Note: the PDK is modified. The flow below ran on ASAP7 with modified .lib files, in which the cells' delays, pin capacitances and power were randomly rescaled. The results are therefore not those of the original ASAP7. The other PDK files (.lef, .gds, wire RC) are unchanged.

`src/rtl/uart_rx.sv`:
```
// uart_rx: oversampling UART receiver with optional parity, mid-bit sampling and back-to-back frame support.
// Build option: define UART_RX_MAJORITY_EN for 2-of-3 majority sampling around the sample point.
`timescale 1ns/1ps
module uart_rx #(
  parameter int OVS = 8
) (
  input  logic       clk,
  input  logic       rst_n,
  input  logic       RX_IN,
  input  logic       PAR_EN,
  input  logic       PAR_TYP,
  output logic [7:0] P_DATA,
  output logic       DATA_VALID,
  output logic       PAR_ERR,
  output logic       STP_ERR,
  output logic       Busy
);

  localparam int CW = $clog2(OVS);
`ifdef UART_RX_MAJORITY_EN
  localparam int DEC = OVS / 2 + 1;
`else
  localparam int DEC = OVS / 2;
`endif
  localparam logic [CW-1:0] DEC_PT = CW'(DEC);
  localparam logic [CW-1:0] LAST   = CW'(OVS - 1);

  typedef enum logic [2:0] {
    IDLE   = 3'd0,
    START  = 3'd1,
    DATA   = 3'd2,
    PARITY = 3'd3,
    STOP   = 3'd4
  } state_t;

  function automatic logic parity_f(input logic [7:0] d, input logic odd);
    return (^d) ^ odd;
  endfunction

  function automatic logic majority_f(input logic [2:0] s);
    return (s[0] & s[1]) | (s[1] & s[2]) | (s[0] & s[2]);
  endfunction

  state_t          state_r, state_nx_s;
  logic [1:0]      sync_r;
  logic            rxs_s, bit_s, dec_s, wrap_s;
  logic [CW-1:0]   cnt_r;
  logic [2:0]      idx_r;
  logic [7:0]      shift_r, p_data_r;
  logic            par_en_r, par_typ_r, par_bad_r;
  logic            dv_r, pe_r, se_r, busy_r;
  logic            dv_nx_s, pe_nx_s, se_nx_s;

  assign rxs_s  = sync_r[1];
  assign dec_s  = (cnt_r == DEC_PT);
  assign wrap_s = (cnt_r == LAST);

`ifdef UART_RX_MAJORITY_EN
  logic [1:0] hist_r;

  // history of the two previous synchronized samples for majority voting
  always_ff @(posedge clk) begin
    if (!rst_n) begin
      hist_r <= 2'b11;
    end else begin
      hist_r <= {hist_r[0], rxs_s};
    end
  end

  assign bit_s = majority_f({hist_r, rxs_s});
`else
  assign bit_s = rxs_s;
`endif

  // two-flop synchronizer, idles high so reset never looks like a start bit
  always_ff @(posedge clk) begin
    if (!rst_n) begin
      sync_r <= 2'b11;
    end else begin
      sync_r <= {sync_r[0], RX_IN};
    end
  end

  // state register
  always_ff @(posedge clk) begin
    if (!rst_n) begin
      state_r <= IDLE;
    end else begin
      state_r <= state_nx_s;
    end
  end

  // next-state and decision logic
  always_comb begin
    state_nx_s = state_r;
    dv_nx_s    = 1'b0;
    pe_nx_s    = 1'b0;
    se_nx_s    = 1'b0;
    case (state_r)
      IDLE: begin
        if (!rxs_s) state_nx_s = START;
        else        state_nx_s = IDLE;
      end
      START: begin
        if (dec_s && bit_s) state_nx_s = IDLE;
        else if (wrap_s)    state_nx_s = DATA;
        else                state_nx_s = START;
      end
      DATA: begin
        if (wrap_s && (idx_r == 3'd7)) state_nx_s = par_en_r ? PARITY : STOP;
        else                           state_nx_s = DATA;
      end
      PARITY: begin
        if (wrap_s) state_nx_s = STOP;
        else        state_nx_s = PARITY;
      end
      STOP: begin
        // decide mid-stop-bit so the next start edge is never missed
        if (dec_s) begin
          state_nx_s = IDLE;
          pe_nx_s    = par_bad_r;
          se_nx_s    = ~bit_s;
          dv_nx_s    = bit_s & ~par_bad_r;
        end else begin
          state_nx_s = STOP;
        end
      end
      default: state_nx_s = IDLE;
    endcase
  end

  // bit counters, shift register, per-frame config latch and registered outputs
  always_ff @(posedge clk) begin
    if (!rst_n) begin
      cnt_r     <= '0;
      idx_r     <= 3'd0;
      shift_r   <= 8'h00;
      p_data_r  <= 8'h00;
      par_en_r  <= 1'b0;
      par_typ_r <= 1'b0;
      par_bad_r <= 1'b0;
      dv_r      <= 1'b0;
      pe_r      <= 1'b0;
      se_r      <= 1'b0;
      busy_r    <= 1'b0;
    end else begin
      dv_r   <= dv_nx_s;
      pe_r   <= pe_nx_s;
      se_r   <= se_nx_s;
      busy_r <= (state_nx_s != IDLE);
      if (dv_nx_s) p_data_r <= shift_r;
      if (state_r == IDLE) begin
        cnt_r <= '0;
        idx_r <= 3'd0;
        if (!rxs_s) begin
          par_en_r  <= PAR_EN;
          par_typ_r <= PAR_TYP;
          par_bad_r <= 1'b0;
        end
      end else begin
        cnt_r <= wrap_s ? '0 : cnt_r + CW'(1);
        if ((state_r == DATA) && dec_s)   shift_r   <= {bit_s, shift_r[7:1]};
        if ((state_r == DATA) && wrap_s)  idx_r     <= idx_r + 3'd1;
        if ((state_r == PARITY) && dec_s) par_bad_r <= (bit_s != parity_f(shift_r, par_typ_r));
      end
    end
  end

  assign P_DATA     = p_data_r;
  assign DATA_VALID = dv_r;
  assign PAR_ERR    = pe_r;
  assign STP_ERR    = se_r;
  assign Busy       = busy_r;

endmodule

```
`config.mk`:
```
export PLATFORM = asap7
export DESIGN_NAME = uart_rx
export DESIGN_NICKNAME = d
export VERILOG_FILES = /design/src/rtl/uart_rx.sv
export SDC_FILE = /design/constraint.sdc
export NUM_CORES = 1
export LEC_CHECK = 0
export BUFFER_PORTS_ARGS = -buffer_cell BUFx3_ASAP7_75t_R
export CAP_MARGIN = 20
export CORE_ASPECT_RATIO = 0.8
export CORE_MARGIN = 2.5
export CORE_UTILIZATION = 30
export CORNER = WC
export DETAILED_ROUTE_END_ITERATION = 12
export GPL_ROUTABILITY_DRIVEN = 0
export GPL_TIMING_DRIVEN = 0
export PLACE_DENSITY_LB_ADDON = 0.25
export SYNTH_ARGS = -nofsm -noshare
export SYNTH_HDL_FRONTEND = slang
export SYNTH_SLANG_ARGS = --single-unit
export WC_NLDM_LIB_FILES = /design/modified/asap7sc7p5t_AO_RVT_SS_nldm_211120.lib /design/modified/asap7sc7p5t_INVBUF_RVT_SS_nldm_220122.lib /design/modified/asap7sc7p5t_OA_RVT_SS_nldm_211120.lib /design/modified/asap7sc7p5t_SIMPLE_RVT_SS_nldm_211120.lib /design/modified/asap7sc7p5t_SEQ_RVT_SS_nldm_220123.lib
```
`constraint.sdc`:
```
# times in ps, capacitances in fF
create_clock -name clk -period 650 [get_ports clk]
set_input_delay 32.5 -clock clk [delete_from_list [all_inputs] [get_ports clk]]
set_output_delay 32.5 -clock clk [all_outputs]
set_load 1 [all_outputs]
```
`asap7_excerpts/config.mk`:
```
# Excerpt of asap7/config.mk
# A value set with ?= is a default, which the design's own settings replace.
export DONT_USE_CELLS          = *x1p*_ASAP7* *xp*_ASAP7*
export DONT_USE_CELLS          += SDF* ICG*
export PLACE_DENSITY ?= 0.60
export MIN_ROUTING_LAYER       ?= M2
export MIN_CLK_ROUTING_LAYER   ?= M4
export MAX_ROUTING_LAYER       ?= M7
```
`asap7_excerpts/tech.lef`:
```
# Excerpt of asap7/lef/asap7_tech_1x_201209.lef
LAYER M1
  TYPE ROUTING ;
  DIRECTION VERTICAL ;
  PITCH 0.036 ;
  WIDTH 0.018 ;
END M1
LAYER M2
  TYPE ROUTING ;
  DIRECTION HORIZONTAL ;
  WIDTH 0.018 ;
  PITCH 0.045 0.036 ;
END M2
LAYER M3
  TYPE ROUTING ;
  DIRECTION VERTICAL ;
  PITCH 0.036 ;
  WIDTH 0.018 ;
END M3
LAYER M4
  TYPE ROUTING ;
  DIRECTION HORIZONTAL ;
  PITCH 0.048 ;
  WIDTH 0.024 ;
END M4
LAYER M5
  TYPE ROUTING ;
  DIRECTION VERTICAL ;
  PITCH 0.048 ;
  WIDTH 0.024 ;
END M5
LAYER M6
  TYPE ROUTING ;
  DIRECTION HORIZONTAL ;
  PITCH 0.064 ;
  WIDTH 0.032 ;
END M6
LAYER M7
  TYPE ROUTING ;
  DIRECTION VERTICAL ;
  PITCH 0.064 ;
  WIDTH 0.032 ;
  TYPE ROUTING ;
  DIRECTION VERTICAL ;
END M7
# Excerpt of asap7/lef/asap7sc7p5t_28_R_1x_220121a.lef
SITE asap7sc7p5t
  CLASS CORE ;
  SIZE 0.054 BY 0.270 ;
END asap7sc7p5t
```
`asap7_excerpts/setRC.tcl`:
```
# Excerpt of asap7/setRC.tcl
# kohm/um and fF/um, for estimates until the routed wires are extracted.
set_layer_rc -layer M2 -resistance 4.62311E-02 -capacitance 1.84542E-01
set_layer_rc -layer M3 -resistance 3.63251E-02 -capacitance 1.53955E-01
set_layer_rc -layer M4 -resistance 2.03083E-02 -capacitance 1.89434E-01
set_layer_rc -layer M5 -resistance 1.93005E-02 -capacitance 1.71593E-01
set_layer_rc -layer M6 -resistance 1.18619E-02 -capacitance 1.76146E-01
set_layer_rc -layer M7 -resistance 1.25311E-02 -capacitance 1.47030E-01
set_wire_rc -signal -resistance 3.23151E-02 -capacitance 1.73323E-01
set_wire_rc -clock -resistance 5.13971E-02 -capacitance 1.44549E-01
```
`asap7_excerpts/modified/cells.lib`:
```
/* modified .lib (not the original values) */
/* Excerpt of the modified library that the flow read. It holds, for a selection of cell families,
   the type with the most instances after synthesis of the first run. Some cells of the worst setup
   path after layout of the first run are included. Delay tables are given for some arcs of that
   path, cut to the rows and columns near its slews and loads. Of an arc's conditions, only those
   that set its delay on the path are kept. The other tables are samples, cut to their first index
   points. Units and nominal conditions, the same in each file, are given once. Everything else is
   left out. */
/* /design/modified/asap7sc7p5t_AO_RVT_SS_nldm_211120.lib (modified) */
library (asap7sc7p5t_AO_RVT_SS_nldm_211120) {
  delay_model : table_lookup;
  capacitive_load_unit (1,ff);
  leakage_power_unit : "1pW";
  time_unit : "1ps";
  voltage_unit : "1V";
  nom_voltage : 0.63;
  lu_table_template (delay_template_7x7_x1) {
    variable_1 : input_net_transition;
    variable_2 : total_output_net_capacitance;
  }
  cell (AO21x1_ASAP7_75t_R) {
    area : 0.08748;
    leakage_power () {
      value : 1005.21;
    }
    pin (Y) {
      direction : output;
      function : "(A1 * A2) + (B)";
      max_capacitance : 46.08;
      timing () {
        related_pin : "A1";
        timing_sense : positive_unate;
        timing_type : combinational;
        cell_rise (delay_template_7x7_x1) {
          index_1 ("5, 10");
          index_2 ("0.72, 1.44, 2.88");
          values ( \
            "12.5105, 15.1727, 20.0774", \
            "13.1507, 15.8144, 20.7184" \
          );
        }
      }
    }
    pin (A1) {
      direction : input;
      capacitance : 0.509361;
    }
    pin (A2) {
      direction : input;
      capacitance : 0.522969;
    }
    pin (B) {
      direction : input;
      capacitance : 0.52385;
    }
  }
}
/* /design/modified/asap7sc7p5t_INVBUF_RVT_SS_nldm_220122.lib (modified) */
library (asap7sc7p5t_INVBUF_RVT_SS_nldm_211120) {
  lu_table_template (delay_template_7x7_x1) {
    variable_1 : input_net_transition;
    variable_2 : total_output_net_capacitance;
  }
  cell (BUFx2_ASAP7_75t_R) {
    area : 0.0729;
    leakage_power () {
      value : 697.783;
    }
    pin (Y) {
      direction : output;
      function : "A";
      max_capacitance : 92.16;
    }
    pin (A) {
      direction : input;
      capacitance : 0.501435;
    }
  }
  cell (BUFx6f_ASAP7_75t_R) {
    area : 0.1458;
    pin (Y) {
      direction : output;
      function : "A";
      max_capacitance : 184.32;
      timing () {
        related_pin : "A";
        timing_sense : positive_unate;
        timing_type : combinational;
        cell_rise (delay_template_7x7_x1) {
          index_1 ("10, 20");
          index_2 ("2.88, 5.76");
          values ( \
            "12.3395, 14.4582", \
            "14.3497, 16.4156" \
          );
        }
      }
    }
    pin (A) {
      direction : input;
      capacitance : 1.10805;
    }
  }
  cell (INVx1_ASAP7_75t_R) {
    area : 0.04374;
    leakage_power () {
      value : 268.72;
    }
    pin (Y) {
      direction : output;
      function : "!A";
      max_capacitance : 46.08;
      timing () {
        related_pin : "A";
        timing_sense : negative_unate;
        timing_type : combinational;
        cell_fall (delay_template_7x7_x1) {
          index_1 ("40, 80");
          index_2 ("1.44, 2.88");
          values ( \
            "13.6494, 18.516", \
            "18.7078, 25.5361" \
          );
        }
      }
    }
    pin (A) {
      direction : input;
      capacitance : 0.555615;
    }
  }
}
/* /design/modified/asap7sc7p5t_OA_RVT_SS_nldm_211120.lib (modified) */
library (asap7sc7p5t_OA_RVT_SS_nldm_211120) {
  lu_table_template (delay_template_7x7_x1) {
    variable_1 : input_net_transition;
    variable_2 : total_output_net_capacitance;
  }
  power_lut_template (power_template_7x7_x1) {
    variable_1 : input_transition_time;
    variable_2 : total_output_net_capacitance;
  }
  cell (OA211x2_ASAP7_75t_R) {
    area : 0.11664;
    leakage_power () {
      value : 1481.52;
    }
    pin (Y) {
      direction : output;
      function : "(A1 * B * C) + (A2 * B * C)";
      max_capacitance : 92.16;
      timing () {
        related_pin : "B";
        timing_sense : positive_unate;
        timing_type : combinational;
        when : "(A1 * !A2 * C)";
        cell_rise (delay_template_7x7_x1) {
          index_1 ("10, 20, 40");
          index_2 ("1.44, 2.88");
          values ( \
            "22.545, 26.1976", \
            "24.0248, 27.6737", \
            "26.9275, 30.5651" \
          );
        }
      }
      internal_power () {
        related_pin : "C";
        when : "(!A1 * A2 * B)";
        rise_power (power_template_7x7_x1) {
          index_1 ("5, 10, 20");
          index_2 ("1.44, 2.88");
          values ( \
            "0.15574, 0.159822", \
            "0.155008, 0.159101", \
            "0.153719, 0.158137" \
          );
        }
      }
    }
    pin (A1) {
      direction : input;
      capacitance : 0.380115;
    }
    pin (A2) {
      direction : input;
      capacitance : 0.404379;
    }
    pin (B) {
      direction : input;
      capacitance : 0.306551;
    }
    pin (C) {
      direction : input;
      capacitance : 0.315131;
    }
  }
}
/* /design/modified/asap7sc7p5t_SIMPLE_RVT_SS_nldm_211120.lib (modified) */
library (asap7sc7p5t_SIMPLE_RVT_SS_nldm_211120) {
  lu_table_template (delay_template_7x7_x1) {
    variable_1 : input_net_transition;
    variable_2 : total_output_net_capacitance;
  }
  power_lut_template (power_template_7x7_x1) {
    variable_1 : input_transition_time;
    variable_2 : total_output_net_capacitance;
  }
  cell (AND3x1_ASAP7_75t_R) {
    area : 0.08748;
    leakage_power () {
      value : 693.588;
    }
    pin (Y) {
      direction : output;
      function : "(A * B * C)";
      max_capacitance : 46.08;
      timing () {
        related_pin : "A";
        timing_sense : positive_unate;
        timing_type : combinational;
        cell_rise (delay_template_7x7_x1) {
          index_1 ("5, 10, 20");
          index_2 ("0.72, 1.44");
          values ( \
            "15.8579, 18.7426", \
            "16.4565, 19.3242", \
            "17.8286, 20.7048" \
          );
        }
      }
    }
    pin (A) {
      direction : input;
      capacitance : 0.559641;
    }
    pin (B) {
      direction : input;
      capacitance : 0.521356;
    }
    pin (C) {
      direction : input;
      capacitance : 0.52055;
    }
  }
  cell (NAND2x1_ASAP7_75t_R) {
    area : 0.08748;
    leakage_power () {
      value : 611.94;
    }
    pin (Y) {
      direction : output;
      function : "(!A) + (!B)";
      max_capacitance : 46.08;
      timing () {
        related_pin : "B";
        timing_sense : negative_unate;
        timing_type : combinational;
        cell_rise (delay_template_7x7_x1) {
          index_1 ("5, 10, 20");
          index_2 ("0.72, 1.44");
          values ( \
            "7.42464, 10.3623", \
            "8.37666, 11.348", \
            "10.5288, 13.3918" \
          );
        }
      }
    }
    pin (A) {
      direction : input;
      capacitance : 0.924899;
    }
    pin (B) {
      direction : input;
      capacitance : 0.924444;
    }
  }
  cell (NOR2x1_ASAP7_75t_R) {
    area : 0.08748;
    leakage_power () {
      value : 852.094;
    }
    pin (Y) {
      direction : output;
      function : "(!A * !B)";
      max_capacitance : 46.08;
      timing () {
        related_pin : "A";
        timing_sense : negative_unate;
        timing_type : combinational;
        cell_rise (delay_template_7x7_x1) {
          index_1 ("5, 10");
          index_2 ("0.72, 1.44");
          values ( \
            "7.25124, 9.6693", \
            "8.09994, 10.5359" \
          );
        }
      }
    }
    pin (A) {
      direction : input;
      capacitance : 1.11884;
    }
    pin (B) {
      direction : input;
      capacitance : 1.13723;
    }
  }
  cell (OR3x1_ASAP7_75t_R) {
    area : 0.08748;
    leakage_power () {
      value : 757.096;
    }
    pin (Y) {
      direction : output;
      function : "(A) + (B) + (C)";
      max_capacitance : 46.08;
      timing () {
        related_pin : "C";
        timing_sense : positive_unate;
        timing_type : combinational;
        cell_fall (delay_template_7x7_x1) {
          index_1 ("10, 20, 40, 80");
          index_2 ("1.44, 2.88");
          values ( \
            "24.4082, 28.842", \
            "25.3873, 29.8112", \
            "27.1832, 31.592", \
            "30.1799, 34.696" \
          );
        }
      }
    }
    pin (A) {
      direction : input;
      capacitance : 0.61508;
    }
    pin (B) {
      direction : input;
      capacitance : 0.572211;
    }
    pin (C) {
      direction : input;
      capacitance : 0.572795;
    }
  }
  cell (XNOR2x2_ASAP7_75t_R) {
    area : 0.16038;
    leakage_power () {
      value : 1803.98;
    }
    pin (Y) {
      direction : output;
      function : "(A * B) + (!A * !B)";
      max_capacitance : 92.16;
      timing () {
        related_pin : "A";
        timing_sense : positive_unate;
        timing_type : combinational;
        when : "B";
        cell_rise (delay_template_7x7_x1) {
          index_1 ("5, 10");
          index_2 ("1.44, 2.88");
          values ( \
            "19.3355, 22.9039", \
            "20.138, 23.7076" \
          );
        }
      }
      internal_power () {
        related_pin : "B";
        when : "!A";
        rise_power (power_template_7x7_x1) {
          index_1 ("5, 10, 20");
          index_2 ("1.44, 2.88, 5.76");
          values ( \
            "0.466837, 0.473497, 0.479945", \
            "0.462565, 0.469085, 0.475557", \
            "0.458351, 0.464909, 0.471413" \
          );
        }
      }
    }
    pin (A) {
      direction : input;
      capacitance : 0.866103;
    }
    pin (B) {
      direction : input;
      capacitance : 0.824439;
    }
  }
}
/* /design/modified/asap7sc7p5t_SEQ_RVT_SS_nldm_220123.lib (modified) */
library (asap7sc7p5t_SEQ_RVT_SS_nldm_220123) {
  lu_table_template (delay_template_7x7) {
    variable_1 : input_net_transition;
    variable_2 : total_output_net_capacitance;
  }
  power_lut_template (passive_power_template_7x1) {
    variable_1 : input_transition_time;
  }
  cell (DFFHQNx1_ASAP7_75t_R) {
    area : 0.2916;
    leakage_power () {
      value : 1290.78;
    }
    pin (QN) {
      direction : output;
      function : "IQN";
      max_capacitance : 46.08;
      timing () {
        related_pin : "CLK";
        timing_sense : non_unate;
        timing_type : rising_edge;
        cell_rise (delay_template_7x7) {
          index_1 ("20, 40");
          index_2 ("1.44, 2.88, 5.76, 11.52");
          values ( \
            "67.2497, 77.5106, 94.8256, 125.981", \
            "72.8242, 83.0849, 100.397, 131.556" \
          );
        }
      }
    }
    pin (CLK) {
      direction : input;
      capacitance : 0.482369;
      internal_power () {
        when : "(!D * !QN)";
        fall_power (passive_power_template_7x1) {
          index_1 ("5, 10");
          values ( \
            "0.473867, 0.471659" \
          );
        }
      }
    }
    pin (D) {
      direction : input;
      capacitance : 0.566704;
    }
    ff (IQN,IQNN) {
      clocked_on : "CLK";
      next_state : "!D";
    }
  }
}
```
Results with the modified .lib:
-- The excerpt's cells in the synthesized netlist of the first run
- instances and area (cell ; number ; total area (sq um)):
    DFFHQNx1 ; 34 ; 9.914
    INVx1 ; 32 ; 1.400
    OA211x2 ; 18 ; 2.100
    BUFx2 ; 16 ; 1.166
    NAND2x1 ; 15 ; 1.312
    AO21x1 ; 14 ; 1.225
    BUFx6f ; 11 ; 1.604
    XNOR2x2 ; 9 ; 1.443
    AND3x1 ; 6 ; 0.525
    OR3x1 ; 5 ; 0.437
    NOR2x1 ; 2 ; 0.175
    other types (11) ; 28 ; 3.251
    all cells ; 190 ; 24.553

-- Worst setup path after layout of the first run, arc by arc
With extracted wires. A load is pins plus wire; the timer also models wire resistance, so a delay can differ from the table's value at that load.
- path kind: register to register
- clock arrival at the launching flip-flop: 42.6 ps
- arc by arc (cell ; pins ; edges ; input wire delay (ps) ; input transition (ps) ; load capacitance (fF) ; cell delay (ps) ; output arrival (ps)):
    DFFHQNx1 ; CLK -> QN ; rise -> rise ; 0.0 ; 32.4 ; 3.84 ; 86.6 ; 129.2
    INVx1 ; A -> Y ; rise -> fall ; 0.4 ; 60.2 ; 2.64 ; 21.0 ; 150.6
    OR3x1 ; C -> Y ; fall -> fall ; 0.1 ; 23.6 ; 1.82 ; 26.7 ; 177.4
    OR5x1 ; E -> Y ; fall -> fall ; 0.4 ; 15.3 ; 1.24 ; 38.1 ; 215.9
    BUFx6f ; A -> Y ; fall -> fall ; 0.1 ; 15.6 ; 8.46 ; 17.8 ; 233.8
    BUFx6f ; A -> Y ; fall -> fall ; 1.4 ; 13.4 ; 6.90 ; 16.7 ; 252.0
    NAND2x1 ; B -> Y ; fall -> rise ; 0.4 ; 10.9 ; 0.41 ; 7.3 ; 259.7
    OA211x2 ; B -> Y ; rise -> rise ; 0.0 ; 13.4 ; 1.31 ; 22.7 ; 282.4
    BUFx6f ; A -> Y ; rise -> rise ; 0.1 ; 11.9 ; 0.68 ; 11.1 ; 293.6
- arrival time: 293.7 ps
- required time: 678.6 ps
- setup slack: 385.0 ps

Results with the modified .lib:
==> results of run 1 <==
how the worst max path moves through the flow:
stage / startpoint / end / slack [ps]
floorplan: cnt_r[1]$_SDFF_PP0_ / P_DATA[5]$_SDFFE_PN0P_ / 402
detailed placement: cnt_r[1]$_SDFF_PP0_ / P_DATA[5]$_SDFFE_PN0P_ / 388
CTS: cnt_r[1]$_SDFF_PP0_ / P_DATA[6]$_SDFFE_PN0P_ / 387
global route: cnt_r[1]$_SDFF_PP0_ / P_DATA[6]$_SDFFE_PN0P_ / 376
finish: cnt_r[1]$_SDFF_PP0_ / P_DATA[6]$_SDFFE_PN0P_ / 385
global placement: cnt_r[1]$_SDFF_PP0_ / P_DATA[6]$_SDFFE_PN0P_ / 388
cells by family (layout without fill, tap and decap cells):
logic type                count (synthesis)  count (layout)
AOI/OAI and AO/OA                        41              41
xor gates and xnor gates                 12              12
buffers and inverters                    59              84
DFF                                      34              34
and+or+nand+nor                          44              44
cells in the final DEF (no fill, tap or decap):
cell / count
DFFHQNx1: 34
INVx1: 32
BUFx2: 22
OA211x2: 18
BUFx3: 16
NAND2x1: 15
AO21x1: 14
BUFx6f: 11
XNOR2x2: 9
AND3x1: 6
OA21x2: 6
OR3x1: 5
AND2x2: 5
XOR2x2: 3
AND5x1: 3
AND4x1: 3
OR5x1: 3
NOR2x1: 2
INVx3: 2
OR4x1: 1
AO32x1: 1
NOR3x1: 1
OA31x2: 1
OAI21x1: 1
INVx4: 1
power groups by stage:
stage	sequential, mW	clock, mW	combinational (mW)
detailed placement	0.0541	0	0.00443
global placement	0.0541	0	0.00446
finish	0.0522	0.0257	0.00449
global route	0.0522	0.0280	0.00475
CTS	0.0522	0.0265	0.00453
floorplan	0.0540	0	0.00346
per-layer routing:
layer	vias up	track usage [%]	wire length, um	share of wire (%)
M5	0	1.19	16	3.9
M4	15	1.07	29	7.0
M2	790	6.80	203	49
M7	-	0	0	0
M1	658	-	-	-
M3	65	4.05	163	39
M6	0	0	0	0
area by class of cell:
class                           count  area, sq um  share of cell area, %
Clock inverter                      3        0.233                  0.824
Tap cell                           58         1.69                   5.97
Clock buffer                        5        0.365                   1.29
Timing Repair Buffer               17         1.47                   5.20
Buffer                             27         2.77                   9.78
Inverter                           32         1.40                   4.94
Multi-Input combinational cell     97         10.5                   37.0
Sequential cell                    34         9.91                   35.0
stage by stage:
step                utilization (%)  instance area [sq um]  std cells  hold WS [ps]
CTS                            36.0                   28.3        273          4.25
detailed placement             35.2                   27.6        264          42.5
global route                   36.0                   28.3        273          1.83
global placement               35.2                   27.6        264          42.6
floorplan                         -                   24.6        190          29.2
finish                         36.0                   28.3        273          5.76
worst min-delay path: stages:
cell and delay, ps:
BUFx2 13, BUFx3 12, INVx1 5, NAND2x1 5
registers in the layout, indices dropped and copies added, names as in the netlist, 2 cells and up:
register,cells
state_r,3
sync_r,2
P_DATA,8
cnt_r,3
idx_r,3
shift_r,8
==> flow_summary.json, run 1 <==
{
  "status": "completed",
  "cts_buffers": 5,
  "cts_sinks": 34,
  "crit_path_start_kind": "flop",
  "grt_pass1_vias": 1357,
  "wl_per_cell_um": 1.51,
  "p_leak_nw": 208,
  "synth_common_cells": "DFFHQNx1 (34), INVx1 (32), OA211x2 (18)",
  "tritoncts": "done",
  "fin_skew_ps": 4.95,
  "power_mw": 0.0824,
  "grt_use_total_pct": 2.66,
  "slew_violations": 0,
  "synth-simple-area-share_pct": 16.9,
  "synth_top_area_share_pct": 40.4,
  "timing.final.crit_share_pct": 40.8,
  "fin_setup_tns_ps": 0,
  "row_count": 29,
  "worst-r2r-cell-count": 8,
  "path_cells": "INVx1 -> OR3x1 -> OR5x1 -> BUFx6f -> BUFx6f -> NAND2x1 -> OA211x2 -> BUFx6f",
  "cts_setup_buffers": 0,
  "worst_pin_slew_ps": 73.2,
  "yosys_most_used_dff": "DFFHQNx1",
  "root_buffer": "BUFx2",
  "clockBufferDepth": 2,
  "synth_comb_area_leader": "compound AO/OA/AOI/OAI gates",
  "p_sw_mw": 0.0207,
  "crit_cells": 8,
  "fillers": 380,
  "whs_endpoint": "sync_r[0]$_SDFF_PN1_",
  "async_reset_ff_share_pct": 0,
  "final_net_count": 219,
  "start_util_pct": 31.2,
  "die_h_um": 13.1,
  "synthXorXnorAreaFrac_pct": 7.84,
  "gr-total-overflow": 0,
  "power_frac_comb_pct": 5.5,
  "hold_buffers": 1,
  "final-hold-violation-count": 0,
  "fmaxAchievable_mhz": 3770,
  "placement.io_buffers": 16,
  "max_slew_margin_pct": 77.1,
  "rr_endpoint": "P_DATA[6]$_SDFFE_PN0P_",
  "viasPerCell": 5.60,
  "pre_cts_slack_ps": 388,
  "drt_wl_total_um": 413,
  "synth.distinct_cells": 22,
  "timing.final.ws_setup_ps": 385,
  "syn-num-nets": 195,
  "post-dp-hpwl_um": 302,
  "n_antenna_cell": 0,
  "cell_internal_pwr_mw": 0.0615,
  "crit_buf_inv": 4,
  "area_growth_pct": 15.3,
  "clockPowerShare_pct": 31.2,
  "ys_warn_count": 1,
  "synth.area.top_cells": "DFFHQNx1 (40%), OA211x2 (8.6%), BUFx6f (6.5%)",
  "drc": 0,
  "grt_max_degree": 12,
  "powerDensity_nw_per_um2": 2910,
  "htree_levels": 2,
  "ir_drop_mv": 0.979,
  "worst_ep_arrival_time_ps": 294,
  "yosysMostFrequentCell": "DFFHQNx1",
  "ios": 17,
  "hold_path_class": "in2reg",
  "rsz0062_at_grt": "false",
  "die_w_um": 15.1,
  "drv_cap": 0,
  "ant_nets": 0,
  "synth-compound-area-share_pct": 17.9,
  "required_ps": 679,
  "drt_iter0_markers": 15,
  "ys_ff_latch": 34,
  "drive_gt1_share_pct": 43.7,
  "core_sq_um": 78.6,
  "syn_avg_cell_area_sq_um": 0.129,
  "setup_viol": 0,
  "insertion_delay_ps": 43,
  "netlist_area_sq_um": 24.6,
  "reg2reg_from": "cnt_r[1]$_SDFF_PP0_",
  "crit_type": "reg2reg",
  "worstPathMaxFanout": 10,
  "holdPathStages": 4,
  "swShare_pct": 25.1,
  "path_clk_slew_ps": 32,
  "die_area_sq_um": 198,
  "synth_cells": 190,
  "drt-pass1-iter-count": 2,
  "end_kind": "flop",
  "grt_pass1_wl_um": 652,
  "crit_family": "flip-flops",
  "crit_top_cell": "BUFx6f",
  "via_count": 1528,
  "synth_adder_area_share_pct": 0,
  "ff2ff_setup_slack_ps": 385,
  "slowest_delay_ps": 87,
  "worstHoldStart": "RX_IN",
  "yosysTopAreaCell": "DFFHQNx1",
  "seq_area_frac_synth_pct": 40.4,
  "post_cts_resized": 0,
  "p_seq_share_pct": 63.4,
  "fin_crit_ps": 265,
  "crit_slowest_cell": "DFFHQNx1"
}
(Power assumes the default switching activity.)
==> run 2, diff against run 1 <==
- clock period: 650 -> 240 ps (I/O delays scaled with it)
Results with the modified .lib:
==> run 2 against run 1 <==
- sequential power rose to 2.7 times the previous value
- utilization increased by 1.3 points
- combinational power grew to 3.1 times the previous value
- register-to-register slack worse by 380 ps
- design area increased by 3.6%
- die area stayed put
- routed wire length shrank 2.4%
- global-route usage is essentially flat
- sequential share of layout area shrank 1.2 points
- cell count is 4.4% higher
- clock power grew 150%
==> flow_summary.json, run 2 (synthesized netlist as in run 1, its figures left out) <==
{
  "ant_nets": 0,
  "post-route-util_pct": 37.3,
  "cell_internal_pwr_mw": 0.167,
  "place_inst": 264,
  "worst-r2r-cell-count": 7,
  "grt_pass1_wl_um": 667,
  "path_clk_slew_ps": 30,
  "timing.final.crit_share_pct": 96.2,
  "tritoncts": "done",
  "whs_endpoint": "state_r[1]$_SDFF_PN0_",
  "crit_slowest_cell": "DFFHQNx1",
  "placement.io_buffers": 16,
  "fin_skew_ps": 4.16,
  "ff2ff_setup_slack_ps": 9,
  "m2_usage_pct": 6.94,
  "required_ps": 279,
  "crit_buf_inv": 2,
  "powerDensity_nw_per_um2": 7470,
  "slew_violations": 0,
  "insertion_delay_ps": 41,
  "place_area_sq_um": 27.8,
  "via_count": 1531,
  "post-dp-hpwl_um": 303,
  "multi_input_area_sq_um": 10.5,
  "fin_setup_tns_ps": 0,
  "final_common_cell": "DFFHQNx1",
  "row_count": 29,
  "hold_path_class": "in2reg",
  "area_growth_pct": 19.4,
  "crit_family": "simple AND/OR/NAND/NOR gates",
  "timing.final.ws_setup_ps": 9.05,
  "rsz0062_at_grt": "false",
  "crit_top_cell": "OR3x1",
  "ios": 17,
  "p_seq_share_pct": 64.5,
  "post_cts_resized": 0,
  "power_frac_comb_pct": 6.4,
  "mostFrequentLayoutCells": "DFFHQNx1 (34), BUFx2 (33), INVx1 (32), OA211x2 (18), BUFx3 (18)",
  "n_antenna_cell": 0,
  "drive_gt1_share_pct": 46.7,
  "grt_use_total_pct": 2.62,
  "pre_cts_slack_ps": -13.6,
  "fillers": 399,
  "power_mw": 0.219,
  "worst_pin_slew_ps": 68.0,
  "use_m3_pct": 3.82,
  "core_sq_um": 78.6,
  "rr_endpoint": "Busy$_SDFF_PN0_",
  "wl_per_cell_um": 1.41,
  "htree_levels": 2,
  "worstPathMaxFanout": 6,
  "viasPerCell": 5.37,
  "worstHoldStart": "rst_n",
  "crit_path_start_kind": "flop",
  "drt_wl_total_um": 403,
  "gr-total-overflow": 0,
  "status": "completed",
  "max_slew_margin_pct": 78.8,
  "die_area_sq_um": 198,
  "p_sw_mw": 0.0521,
  "fin_cells": 285,
  "drv_cap": 0,
  "p_leak_nw": 216,
  "cts_buffers": 5,
  "drc": 0,
  "final_area_sq_um": 29.3,
  "grt_pass1_vias": 1402,
  "swShare_pct": 23.8,
  "final-hold-violation-count": 0,
  "holdPathStages": 4,
  "die_w_um": 15.1,
  "regArea_sq_um": 9.91,
  "fmaxAchievable_mhz": 4330,
  "drt_iter0_markers": 50,
  "end_kind": "flop",
  "grt_max_degree": 11,
  "fin_crit_ps": 231,
  "busiest_layer": "M2",
  "worst_ep_arrival_time_ps": 270,
  "reg2reg_from": "cnt_r[1]$_SDFF_PP0_",
  "crit_type": "reg2reg",
  "path_cells": "BUFx2 -> OR3x1 -> OR5x1 -> AO32x1 -> BUFx6f -> OR3x1 -> OA21x2",
  "start_util_pct": 31.2,
  "final_net_count": 232,
  "drt-pass1-iter-count": 2,
  "fin_hold_ws_ps": 8.01,
  "setup_viol": 0,
  "die_h_um": 13.1,
  "root_buffer": "BUFx2",
  "slowest_delay_ps": 68,
  "cts_sinks": 34,
  "ir_drop_mv": 2.37,
  "clockBufferDepth": 2,
  "clockPowerShare_pct": 29.1,
  "grt_use_m4_pct": 1.11
}
==> run 2: worst max-delay path by stage <==
stage / start / to / slack, ps / cells past startpoint
floorplan: cnt_r[1]$_SDFF_PP0_ / P_DATA[5]$_SDFFE_PN0P_ / -0.8 / 8
global placement: cnt_r[1]$_SDFF_PP0_ / P_DATA[6]$_SDFFE_PN0P_ / -13 / 8
detailed placement: cnt_r[1]$_SDFF_PP0_ / P_DATA[5]$_SDFFE_PN0P_ / -14 / 8
CTS: cnt_r[1]$_SDFF_PP0_ / Busy$_SDFF_PN0_ / 8 / 7
global route: cnt_r[1]$_SDFF_PP0_ / state_r[2]$_SDFF_PN0_ / 2 / 6
finish: cnt_r[1]$_SDFF_PP0_ / Busy$_SDFF_PN0_ / 9 / 7
==> run 2: final cells by class <==
type / instances / area share (%)
sequential: 34 / 33.8
clock inverter: 2 / 0.497
clock buffer: 5 / 1.24
multi-input combinational: 97 / 35.7
tap: 58 / 5.77
timing repair buffer: 30 / 8.35
buffer: 27 / 9.85
inverter: 32 / 4.77
==> run 2: timing repair <==
item	4_1_cts	5_1_grt
setup endpoints to repair	6	0
setup buffers	8	0
endpoints found under the hold margin	2	3
hold buffers	3	3
==> run 2: metal layers <==
| layer | vias up | routed length, um |
|---|---|---|
| M7 | - | 0 |
| M6 | 0 | 0 |
| M5 | 0 | 13 |
| M4 | 9 | 25 |
| M3 | 44 | 154 |
| M2 | 795 | 210 |
| M1 | 683 | - |
==> run 2: worst register-to-register path, stage by stage, from the launching register on <==
cell      delay, ps
DFFHQNx1         68
BUFx2            20
OR3x1            32
OR5x1            36
AO32x1           24
BUFx6f           13
OR3x1            19
OA21x2           19
==> run 2: power by group through the flow <==
stage / sequential [mW] / clock (mW) / combinational [mW]
final: 0.141 / 0.0639 / 0.0139
after floorplan: 0.146 / 0 / 0.00910
after global placement: 0.147 / 0 / 0.0117
after global routing: 0.141 / 0.0708 / 0.0146
after CTS: 0.141 / 0.0661 / 0.0134
after detailed placement: 0.146 / 0 / 0.0117
==> run 3, diff against run 2 <==
- CORE_MARGIN: 2.5 -> unset
- PLACE_DENSITY: unset -> 0.52
- PLACE_DENSITY_LB_ADDON: 0.25 -> unset
Results with the modified .lib:
==> run 3 against run 2 <==
- utilization is 0.17 points higher
- critical endpoint is now state_r[2]$_SDFF_PN0_
- routed wire length is 4.0% lower
- global-route usage is 1.6 points higher
- cell count is 0.35% higher
- die area is 38% lower
- maximum frequency is 1.2% lower
- non-clock buffer count stayed put
- worst hold slack worse by 5.6 ps
- first-iteration DRC count is 26% lower
- worst setup slack worse by 2.9 ps
- register-to-register slack worse by 3 ps
- count of clock-buffer cells in the layout is 2 higher
==> flow_summary.json, run 3 (synthesized netlist as in run 1, its figures left out) <==
{
  "ios": 17,
  "power_frac_comb_pct": 6.2,
  "final_common_cell": "DFFHQNx1",
  "tritoncts": "done",
  "final-hold-violation-count": 0,
  "drv_cap": 0,
  "crit_type": "reg2reg",
  "grt_max_degree": 11,
  "wl_per_cell_um": 1.35,
  "die_w_um": 12.1,
  "placement.io_buffers": 16,
  "worst_ep_arrival_time_ps": 260,
  "worst_pin_slew_ps": 68.5,
  "crit_path_start_kind": "flop",
  "via_count": 1557,
  "grt_pass1_vias": 1403,
  "die_h_um": 10.1,
  "regArea_sq_um": 9.91,
  "swShare_pct": 23.0,
  "die_area_sq_um": 122,
  "clockPowerShare_pct": 31.5,
  "drt-pass1-iter-count": 3,
  "area_growth_pct": 20.0,
  "slew_violations": 0,
  "final_net_count": 232,
  "grt_use_total_pct": 4.20,
  "path_clk_slew_ps": 28,
  "ff2ff_setup_slack_ps": 6,
  "cts_sinks": 34,
  "multi_input_area_sq_um": 10.5,
  "ant_nets": 0,
  "grt_pass1_wl_um": 649,
  "drive_gt1_share_pct": 46.9,
  "root_buffer": "BUFx2",
  "cell_internal_pwr_mw": 0.174,
  "fillers": 378,
  "post-dp-hpwl_um": 277,
  "drt_wl_total_um": 387,
  "fmaxAchievable_mhz": 4280,
  "fin_hold_ws_ps": 2.41,
  "p_leak_nw": 217,
  "gr-total-overflow": 0,
  "fin_setup_tns_ps": 0,
  "post_cts_resized": 0,
  "hold_path_class": "in2reg",
  "drt_iter0_markers": 37,
  "insertion_delay_ps": 40,
  "max_slew_margin_pct": 78.6,
  "required_ps": 267,
  "setup_viol": 0,
  "p_sw_mw": 0.0520,
  "start_util_pct": 31.2,
  "timing.final.crit_share_pct": 97.4,
  "ir_drop_mv": 2.34,
  "end_kind": "flop",
  "rsz0062_at_grt": "false",
  "fin_crit_ps": 234,
  "core_sq_um": 78.6,
  "cts_buffers": 5,
  "status": "completed",
  "drc": 0,
  "viasPerCell": 5.44,
  "clockBufferDepth": 2,
  "worstPathMaxFanout": 6,
  "fin_skew_ps": 3.67,
  "powerDensity_nw_per_um2": 7680,
  "mostFrequentLayoutCells": "DFFHQNx1 (34), BUFx2 (33), INVx1 (32), BUFx3 (19), OA211x2 (18)",
  "n_antenna_cell": 0,
  "htree_levels": 2,
  "p_seq_share_pct": 62.4,
  "row_count": 29
}
[run 3: cell types whose count changed in the layout (fill, tap and decap cells not counted), sizes merged]
cell	before	now
BUF	62	64
INV	34	33
[run 3: critical path: stages (launching register included)]
cell and delay [ps]:
DFFHQNx1 68, BUFx2 20, OR3x1 32, OR5x1 51
NOR3x1 17, AND2x2 15, OA21x2 15
[run 3: path summary, 6_finish.rpt]
check,end,depth (start not counted),from
setup reg to reg,state_r[2]$_SDFF_PN0_,6,cnt_r[1]$_SDFF_PP0_
setup / recovery,state_r[2]$_SDFF_PN0_,6,cnt_r[1]$_SDFF_PP0_
hold reg to reg,sync_r[1]$_SDFF_PN1_,1,sync_r[0]$_SDFF_PN1_
hold / removal,sync_r[0]$_SDFF_PN1_,5,RX_IN
[run 3: stage by stage]
step                      total power, mW  area [sq um]  setup slack, ps  utilization [%]  instances
after floorplan                     0.155          24.7           -0.820                -        190
after global placement              0.158          27.8            -13.6             35.3        264
after detailed placement            0.158          27.8            -12.8             35.3        264
after CTS                           0.228          29.1            0.990             37.1        282
after global routing                0.233          29.5            0.363             37.4        286
final                               0.226          29.5             6.19             37.4        286
[run 3: final cells by class]
cell class | count | share of cell area, %
plain buffers | 27 | 9.80
clock buffers | 7 | 1.88
clock inverters | 1 | 0.248
inverters | 32 | 4.75
multi-input cells | 97 | 35.5
flip-flops and latches | 34 | 33.7
well taps | 58 | 5.74
repair buffers | 30 | 8.37
[run 3: routing by layer]
metal / GRT usage, % / wire, um / up-vias / part of all wire [%]
M3: 6.61 / 155 / 59 / 40
M7: 0 / 0 / - / 0
M4: 1.84 / 27 / 12 / 7.0
M5: 1.50 / 9 / 0 / 2.3
M6: 0 / 0 / 0 / 0
M2: 10.7 / 195 / 802 / 50
M1: - / - / 684 / -
[run 3: repair_timing]
item,4_1_cts,5_1_grt
pin swaps,0,0
endpoints found under the setup margin,2,2
hold buffers,3,1
setup buffers,7,3
hold endpoints to repair,2,1
[run 3: power groups by stage]
stage	Clock, mW	Combinational (mW)	Sequential, mW
global route	0.0768	0.0147	0.141
CTS	0.0735	0.0128	0.141
floorplan	0	0.00910	0.146
detailed placement	0	0.0116	0.146
finish	0.0712	0.0140	0.141
global placement	0	0.0116	0.147
